===== config.mk =====
export PLATFORM = ihp-sg13g2
export DESIGN_NAME = timing_ir_unit
export DESIGN_NICKNAME = d
export VERILOG_FILES = /design/src/rtl/timing_ir_unit.sv
export SDC_FILE = /design/constraint.sdc
export NUM_CORES = 1
export LEC_CHECK = 0
export ABC_AREA = 1
export BUFFER_PORTS_ARGS = -buffer_cell sg13g2_buf_2
export CAP_MARGIN = 25
export CORE_ASPECT_RATIO = 0.8
export CORE_MARGIN = 22
export CORE_UTILIZATION = 30
export CTS_CLUSTER_SIZE = 7
export DETAILED_ROUTE_END_ITERATION = 10
export GPL_TIMING_DRIVEN = 0
export MAX_ROUTING_LAYER = Metal4
export RECOVER_POWER = 100
export SETUP_SLACK_MARGIN = 0.02
export SLEW_MARGIN = 20
export SYNTH_ARGS = -nofsm -noshare
export SYNTH_HDL_FRONTEND = slang
export SYNTH_SLANG_ARGS = --single-unit

===== constraint.sdc =====
create_clock -name clk_ph2 -period 2.2 [get_ports clk_ph2]
set_clock_uncertainty 0.1 [all_clocks]
set_input_delay 0.33 -clock clk_ph2 [delete_from_list [all_inputs] [get_ports clk_ph2]]
set_output_delay 0.33 -clock clk_ph2 [all_outputs]
set_load 0.01 [all_outputs]

===== src/rtl/timing_ir_unit.sv =====
// timing_ir_unit: cycle-timing and instruction-register stage feeding the instruction decoder.
//
// Owns the 3-bit instruction cycle counter and the 8-bit IR. The decoder consumes cycle/IR and
// returns I_cycle (advance) and R_cycle (start new instruction). After reset the unit holds
// the CPU in a start-up state for RESET_CYCLES ready edges. A runaway cycle count is treated as
// a fault: the IR is forced to RESET_OPCODE and a sticky error flag is raised.
//
// Ports:
//   clk_ph2      in   clock, phase 2; all state updates on posedge
//   rst          in   synchronous, active-low reset
//   I_cycle      in   decoder request: increment cycle counter
//   R_cycle      in   decoder request: reset cycle counter, load new opcode
//   rdy          in   1 = advance, 0 = freeze state (bus wait)
//   dl_in        in   data latch output, opcode byte when R_cycle is sampled
//   cycle        out  current instruction cycle
//   IR           out  instruction register
//   sync         out  high for the one cycle after a new opcode is loaded
//   single_byte  out  IR low nibble is 8 or A
//   startup      out  high while in the start-up state
//   cyc_err      out  sticky: I_cycle was seen with cycle at MAX_CYCLE
module timing_ir_unit #(
  parameter int unsigned RESET_CYCLES = 2,
  parameter int unsigned MAX_CYCLE    = 7,
  parameter logic [7:0]  RESET_OPCODE = 8'h00
) (
  input  logic       clk_ph2,
  input  logic       rst,
  input  logic       I_cycle,
  input  logic       R_cycle,
  input  logic       rdy,
  input  logic [7:0] dl_in,
  output logic [2:0] cycle,
  output logic [7:0] IR,
  output logic       sync,
  output logic       single_byte,
  output logic       startup,
  output logic       cyc_err
);

  localparam logic [2:0] MaxCycle    = 3'(MAX_CYCLE);
  localparam logic [3:0] StartupLast = 4'(RESET_CYCLES - 1);

  typedef enum logic [0:0] {StStartup, StRun} state_e;

  state_e     state_q, state_d;
  logic [3:0] cnt_q, cnt_d;
  logic [2:0] cycle_q, cycle_d;
  logic [7:0] ir_q, ir_d;
  logic       sync_q, sync_d;
  logic       startup_q, startup_d;
  logic       err_q, err_d;

  always_comb begin
    state_d = state_q;
    cnt_d   = cnt_q;
    cycle_d = cycle_q;
    ir_d    = ir_q;
    sync_d  = 1'b0;
    err_d   = err_q;

    case (state_q)
      StStartup: begin
        // Decoder requests are ignored until the start-up count completes.
        cycle_d = 3'd0;
        ir_d    = RESET_OPCODE;
        if (rdy) begin
          cnt_d = cnt_q + 4'd1;
          if (cnt_q == StartupLast) begin
            state_d = StRun;
          end
        end
      end
      StRun: begin
        if (!rdy) begin
          // Bus wait: hold everything, sync drops.
        end else if (R_cycle) begin
          cycle_d = 3'd0;
          ir_d    = dl_in;
          sync_d  = 1'b1;
        end else if (I_cycle) begin
          if (cycle_q >= MaxCycle) begin
            // Runaway instruction: no wrap with the stale opcode; force the decoder
            // down its default re-fetch path instead.
            err_d   = 1'b1;
            cycle_d = 3'd0;
            ir_d    = RESET_OPCODE;
          end else begin
            cycle_d = cycle_q + 3'd1;
          end
        end
      end
      default: state_d = StStartup;
    endcase

    startup_d = (state_d == StStartup);
  end

  always_ff @(posedge clk_ph2) begin
    if (!rst) begin
      state_q   <= StStartup;
      cnt_q     <= 4'd0;
      cycle_q   <= 3'd0;
      ir_q      <= RESET_OPCODE;
      sync_q    <= 1'b0;
      startup_q <= 1'b1;
      err_q     <= 1'b0;
    end else begin
      state_q   <= state_d;
      cnt_q     <= cnt_d;
      cycle_q   <= cycle_d;
      ir_q      <= ir_d;
      sync_q    <= sync_d;
      startup_q <= startup_d;
      err_q     <= err_d;
    end
  end

  assign cycle       = cycle_q;
  assign IR          = ir_q;
  assign sync        = sync_q;
  assign startup     = startup_q;
  assign cyc_err     = err_q;
  assign single_byte = (ir_q[3:0] == 4'h8) || (ir_q[3:0] == 4'hA);

endmodule


==> metrics.csv, run 1 <==
stage;metric;value;unit
run_status;status;complete, no violations;
drt;WL final;3.27;mm
global_route;GR Overflow Total;0;
drt;ANT nets after route;0;
drt;drt pass-1 iters;4;
place;detailed placer's ending HPWL;2.65;mm
clock_tree;CTS Buf Count;5;
setup_path;Slowest cell on crit path;dlygate4sd3_1;
layout;Area growth syn-to-layout;23.8;%
logic_synthesis;Post-synth top flop;dfrbpq_1;
die;Starting Density;0.317;
setup_path;crit-path cells;buf_1 > nand2_1 > nand3_1 > buf_1 > dlygate4sd3_1 > buf_1 > nand3b_1 > a21oi_1;
drt;DR vias/cell;4.75;
setup_path;CP max FO;8;
min_path;hold crit path type;reg -> reg;
logic_synthesis;top-count cell post-synth;nand2_1;
timing;actual slew at the worst max-slew pin;0.183;ns
clock_tree;hold_buf cts;0;
global_route;Global Route Metal2 Usage;0.0919;
logic_synthesis;Synth Register Bits;19;
die;Die X;129;um
logic_synthesis;syn avg cell area;15.0;um2
global_route;vias in the first global route;886;
timing;final setup fails;0;
setup_path;Crit path largest cell delay;0.42;ns
pwr;power per cell area;333;nW/um2
pwr;VDD IR max;0.00113;V
clock_tree;clock sink count;19;
clock_tree;Worst-path clk slew;0.04;ns
layout;final instance area;2130;um2
layout;nets;183;
setup_path;Critical Path RT;2.16;ns
logic_synthesis;Warnings, synthesis;1;
layout;Fillers;365;
clock_tree;H-tree lvl count;2;
timing;max-slew violation count;0;
die;core area;5430;um2
global_route;GRT Total Usage;0.0492;
die;I/O pin count;28;
logic_synthesis;Commonest cells post-synth;25 x nand2_1, 19 x dfrbpq_1, 18 x nor2_1;
setup_path;startpoint type of the worst setup path;input port;
setup_path;Setup crit end kind;flop;
logic_synthesis;area leader, netlist;dfrbpq_1;
drt;First DRT Iteration DRCs;56;
drt;routed length per instance;19.3;um
timing;Hold Vio Cnt, Final;0;
global_route;global-route wire length before repair;5.29;mm
clock_tree;Clk Latency, worst-skew pair;0.19;ns
clock_tree;TritonCTS clock tree;done;
timing;period utilization;0.674;
timing;final setup TNS;0;ns
setup_path;Setup CP Type;in -> reg;
logic_synthesis;Syn Inst Count;115;
setup_path;CP arrival;1.44;ns
clock_tree;clk buf depth;2;
layout;FF/Latch Area;931;um2
setup_path;Most common cell on crit path;buf_1;
global_route;Metal3 Usage GRT;0.0543;
layout;layout cell share with drive strength beyond 1;0.101;
layout;antenna cells;0;
logic_synthesis;sequential fraction of the synthesis area;0.541;
timing;FMAX;674;MHz
logic_synthesis;Post-Syn Area;1720;um2
die;Die Y;112;um
global_route;busiest layer in global routing;Metal2;
die;Taps Inserted;0;
clock_tree;Setup Buffers After CTS;0;
logic_synthesis;area share of the largest cell type after synthesis;0.541;
logic_synthesis;Distinct cells, synth;19;
timing;fin crit period;1.48;ns
logic_synthesis;ranking of synthesized cells by area;dfrbpq_1 54%, nand2_1 11%, nor2_1 7.6%;
global_route;routing usage on Metal4;0;
die;# rows;17;
place;dpl cell area;2120;um2
global_route;largest net degree at the start of global routing;9;
timing;Max-slew headroom;0.927;
flow_run;MaxCap Viol Count;0;
die;die area;14400;um2
clock_tree;clk root buf;buf_4;
place;RePlAce Congestion;0.594;
global_route;initial antenna violation count;0;
setup_path;FF-to-FF setup slack;0.79;ns
drt;DRC Markers;0;
timing;max-fanout violation count;0;
timing;RSZ-0062 raised after global routing;no;
place;Port-buffer cells;26;
pwr;Lkg Pwr;210;nW
clock_tree;post_cts resized;0;
drt;via count;803;
layout;Multi-input gate area;640;um2
## through the flow
| step | total power, mW | instances | setup slack (ns) | util | hold slack (ns) |
|---|---|---|---|---|---|
| floorplan | 0.533 | 133 | 1.22 | - | 0.180 |
| global placement | 0.556 | 159 | 1.08 | 0.384 | 0.186 |
| detailed placement | 0.560 | 163 | 0.918 | 0.390 | 0.194 |
| CTS | 0.725 | 169 | 1.10 | 0.404 | 0.206 |
| global route | 0.741 | 169 | 0.609 | 0.392 | 0.228 |
| finish | 0.710 | 169 | 0.717 | 0.392 | 0.195 |
## where the power goes
group / internal, mW / switching (mW)
Combinational: 0.0230 / 0.0349
Clock: 0.0848 / 0.0780
Sequential: 0.484 / 0.00539
## final cells by class
cell class,count,share of cell area
buffer,3,0.0145
clock buffer,5,0.0341
clock inverter,1,0.00256
inverter,14,0.0358
multi-input combinational,78,0.301
sequential,19,0.437
tie,19,0.0647
timing repair buffer,30,0.111
## layout by cell type, fill, tap and decap left out, drive strengths merged
| master | instances |
|---|---|
| and2 | 1 |
| nand4 | 1 |
| nand3b | 1 |
| nor2b | 3 |
| tiehi | 19 |
| nor2 | 19 |
| dlygate4sd3 | 1 |
| inv | 15 |
| buf | 37 |
| nor3 | 8 |
| dfrbpq | 19 |
| a21oi | 7 |
| nand2 | 27 |
| nand3 | 11 |
## registers in the layout, indices dropped and copies added, names as in the netlist
name     flops
cnt_q        4
cycle        3
IR           8
cyc_err      1
sync         1
startup      1
state_q      1
## path summary, 6_finish.rpt
| path | from | end | cells after the start |
|---|---|---|---|
| max | rdy | cyc_err | 8 |
| min | cyc_err | cyc_err | 2 |
| max reg2reg | state_q | IR[6] | 7 |
| min reg2reg | cyc_err | cyc_err | 2 |
## kinds of logic after synthesis
kind of cell / count (synthesis) / synth area share
AND/OR/NAND/NOR: 71 / 0.340
flip-flops: 19 / 0.541
buffers and inverters: 17 / 0.0781
other: 1 / 0.00422
AO/OA/AOI/OAI: 7 / 0.0369
## layer usage
metal	routed length [um]	share of wire
Metal3	1390	0.43
Metal2	1810	0.55
Metal5	0	0
Metal4	69	0.021
## critical path: cells and delay by family
family                 cells  cell delay (ns)
AO/OA/AOI/OAI              1             0.07
AND/OR/NAND/NOR            3             0.24
buffers and inverters      4             0.80
No activity file was read; power rests on OpenSTA's default activity.
==> run 2, diff against run 1 <==
--- a/config.mk
+++ b/config.mk
@@ -5,7 +5,7 @@
 export SDC_FILE = /design/constraint.sdc
 export NUM_CORES = 1
 export LEC_CHECK = 0
-export ABC_AREA = 1
+export ABC_AREA = 0
 export BUFFER_PORTS_ARGS = -buffer_cell sg13g2_buf_2
 export CAP_MARGIN = 25
 export CORE_ASPECT_RATIO = 0.8
==> constraint.sdc (replaced) <==
create_clock -name clk_ph2 -period 1.4 [get_ports clk_ph2]
set_clock_uncertainty 0.1 [all_clocks]
set_input_delay 0.21 -clock clk_ph2 [delete_from_list [all_inputs] [get_ports clk_ph2]]
set_output_delay 0.21 -clock clk_ph2 [all_outputs]
set_load 0.01 [all_outputs]
==> run 2 against run 1 <==
- sequential share of layout area is 0.91 points higher
- final cell count is 11% lower
- count of clock-buffer cells in the layout stayed put
- power is 53% higher
- worst setup slack worse by 0.54 ns
- synthesized cell count is 17% lower
- critical path type is now reg -> reg
- critical endpoint is now IR[0]
==> metrics.csv, run 2 <==
stage;metric;value;unit
layout;Area growth syn-to-layout;27.9;%
setup_path;CP arrival;1.18;ns
pwr;power per cell area;520;nW/um2
clock_tree;hold_buf cts;0;
setup_path;FF-to-FF setup slack;0.17;ns
min_path;hold path cells;3;
drt;DR vias/cell;5.01;
global_route;GR Overflow Total;0;
logic_synthesis;area leader, netlist;dfrbpq_1;
min_path;hold_sp;dl_in[4];
drt;WL Metal2;1.87;mm
logic_synthesis;ranking of synthesized cells by area;dfrbpq_1 57%, nand2_1 8.0%, o21ai_1 5.6%;
place;detailed placer's ending HPWL;2.69;mm
logic_synthesis;Warnings, synthesis;1;
timing;max-slew violation count;0;
logic_synthesis;Post-synth top flop;dfrbpq_1;
logic_synthesis;Distinct cells, synth;25;
die;Taps Inserted;0;
die;Starting Density;0.309;
pwr;internal cell power;914;uW
setup_path;CP max FO;8;
timing;Max-slew headroom;0.912;
clock_tree;TritonCTS clock tree;done;
min_path;hold crit path type;in -> reg;
layout;nets;165;
place;RePlAce Congestion;0.606;
clock_tree;Setup Buffers After CTS;0;
flow_run;MaxCap Viol Count;0;
clock_tree;H-tree lvl count;2;
setup_path;crit-path cells;buf_4 > buf_1 > and4_2 > buf_2 > buf_1 > nand2_1 > o21ai_1;
setup_path;RR Endpoint;IR[0];
layout;layout cell share with drive strength beyond 1;0.139;
layout;commonest non-fill, non-tap cells in the layout;20 x buf_1, 19 x dfrbpq_1, 19 x tiehi;
setup_path;R2R depth;7;
setup_path;r2r startpoint;state_q;
setup_path;Setup CP Type;reg -> reg;
timing;FMAX;816;MHz
logic_synthesis;top-count cell post-synth;dfrbpq_1;
global_route;largest net degree at the start of global routing;9;
timing;max-fanout violation count;0;
die;die area;13900;um2
pwr;clock share of power;0.235;
drt;WL final;3.28;mm
logic_synthesis;sequential fraction of the synthesis area;0.571;
setup_path;CP delay by family, top;buffers and inverters;
pwr;sw power;170;uW
setup_path;Crit path largest cell delay;0.20;ns
logic_synthesis;Commonest cells post-synth;19 x dfrbpq_1, 18 x nand2_1, 10 x o21ai_1;
timing;Hold Vio Cnt, Final;0;
logic_synthesis;Post-Syn Area;1630;um2
setup_path;Slowest cell on crit path;dfrbpq_1;
global_route;vias in the first global route;810;
clock_tree;CTS Buf Count;5;
place;Port-buffer cells;27;
logic_synthesis;syn avg cell area;17.0;um2
logic_synthesis;area share of the largest cell type after synthesis;0.571;
drt;routed length per instance;21.7;um
pwr;Seq pwr share;0.696;
layout;commonest non-fill, non-tap cell in the layout;buf_1;
min_path;Hold Path Sink;IR[4];
layout;final instance area;2090;um2
setup_path;Critical Path RT;1.35;ns
place;placed cell count;145;
clock_tree;clk buf depth;2;
drt;ANT nets after route;0;
drt;DR WL Metal3;1.37;mm
die;I/O pin count;28;
clock_tree;clock sink count;19;
drt;via count;757;
timing;final setup TNS;0;ns
setup_path;startpoint type of the worst setup path;flop;
timing;final setup fails;0;
layout;Non-Filler Instances;151;
setup_path;worst path bufs/invs;4;
global_route;initial antenna violation count;0;
die;core area;5270;um2
drt;Metal4 wire len;35;um
clock_tree;post_cts resized;0;
drt;uppermost layer routed;Metal4;
global_route;global-route wire length before repair;5.22;mm
pwr;Lkg Pwr;202;nW
timing;period utilization;0.876;
logic_synthesis;Synth Register Bits;19;
clock_tree;Worst-path clk slew;0.04;ns
drt;DRC Markers;0;
layout;Util after Layout;0.396;
logic_synthesis;Syn Inst Count;96;
timing;RSZ-0062 raised after global routing;no;
setup_path;Setup crit end kind;flop;
timing;fin crit period;1.23;ns
drt;drt pass-1 iters;4;
die;Die Y;110;um
drt;First DRT Iteration DRCs;54;
setup_path;Most common cell on crit path;buf_1;
clock_tree;clk root buf;buf_4;
timing;actual slew at the worst max-slew pin;0.222;ns
layout;Largest register FFs;8;
run_status;status;complete, no violations;
clock_tree;Clk Latency, worst-skew pair;0.19;ns
die;# rows;17;
pwr;Logic pwr share;0.069;
die;Die X;126;um
layout;antenna cells;0;
place;dpl cell area;2040;um2
pwr;Sw Ratio;0.157;
global_route;GRT Total Usage;0.0484;
pwr;VDD IR max;0.00280;V
[run 2: final cells by class]
type	count	area, um2
multi-input cells	64	604
plain buffers	4	45.4
tie cells	19	138
fillers	356	3190
clock inverters	1	5.44
flip-flops and latches	19	931
repair buffers	31	247
clock buffers	5	72.6
inverters	8	43.5
[run 2: tightest hold or removal path: stages]
cell and delay, ns:
buf_2 0.06, nand2_1 0.03, o21ai_1 0.04
[run 2: per-stage QoR]
| step | hold slack [ns] | setup WS (ns) | power [mW] |
|---|---|---|---|
| global route | 0.0752 | 0.0545 | 1.13 |
| global placement | 0.182 | 0.341 | 0.834 |
| detailed placement | 0.188 | 0.176 | 0.839 |
| floorplan | 0.195 | 0.510 | 0.808 |
| finish | 0.0837 | 0.174 | 1.08 |
| CTS | 0.0729 | 0.160 | 1.10 |
[run 2: power groups by stage]
stage          logic [mW]  clock network [mW]  registers [mW]
2_1_floorplan      0.0447                   0           0.763
3_3_place_gp       0.0712                   0           0.763
3_5_place_dp       0.0751                   0           0.764
4_1_cts            0.0754               0.270           0.755
5_1_grt            0.0832               0.293           0.755
6_report           0.0748               0.255           0.755
[run 2: how the worst max path moves through the flow]
stage | start | to | slack, ns | depth (start not counted)
final | state_q | IR[0] | 0.17 | 7
after floorplan | R_cycle | IR[0] | 0.51 | 4
after detailed placement | state_q | IR[6] | 0.18 | 7
after global placement | R_cycle | IR[7] | 0.34 | 5
after CTS | state_q | IR[6] | 0.16 | 7
after global routing | state_q | IR[3] | 0.05 | 7
[run 2: logic make-up after synthesis]
| logic type | Yosys count | share of synthesized area |
|---|---|---|
| xor gates and xnor gates | 2 | 0.0178 |
| buffers and inverters | 12 | 0.0545 |
| and+or+nand+nor | 42 | 0.226 |
| muxes | 2 | 0.0222 |
| DFF | 19 | 0.571 |
| AOI/OAI and AO/OA | 18 | 0.105 |
| other | 1 | 0.00445 |
[run 2: per-layer routing]
layer | global-route usage | vias up
Metal1 | - | 427
Metal2 | 0.0940 | 324
Metal3 | 0.0506 | 6
Metal4 | 0 | 0
Metal5 | - | -
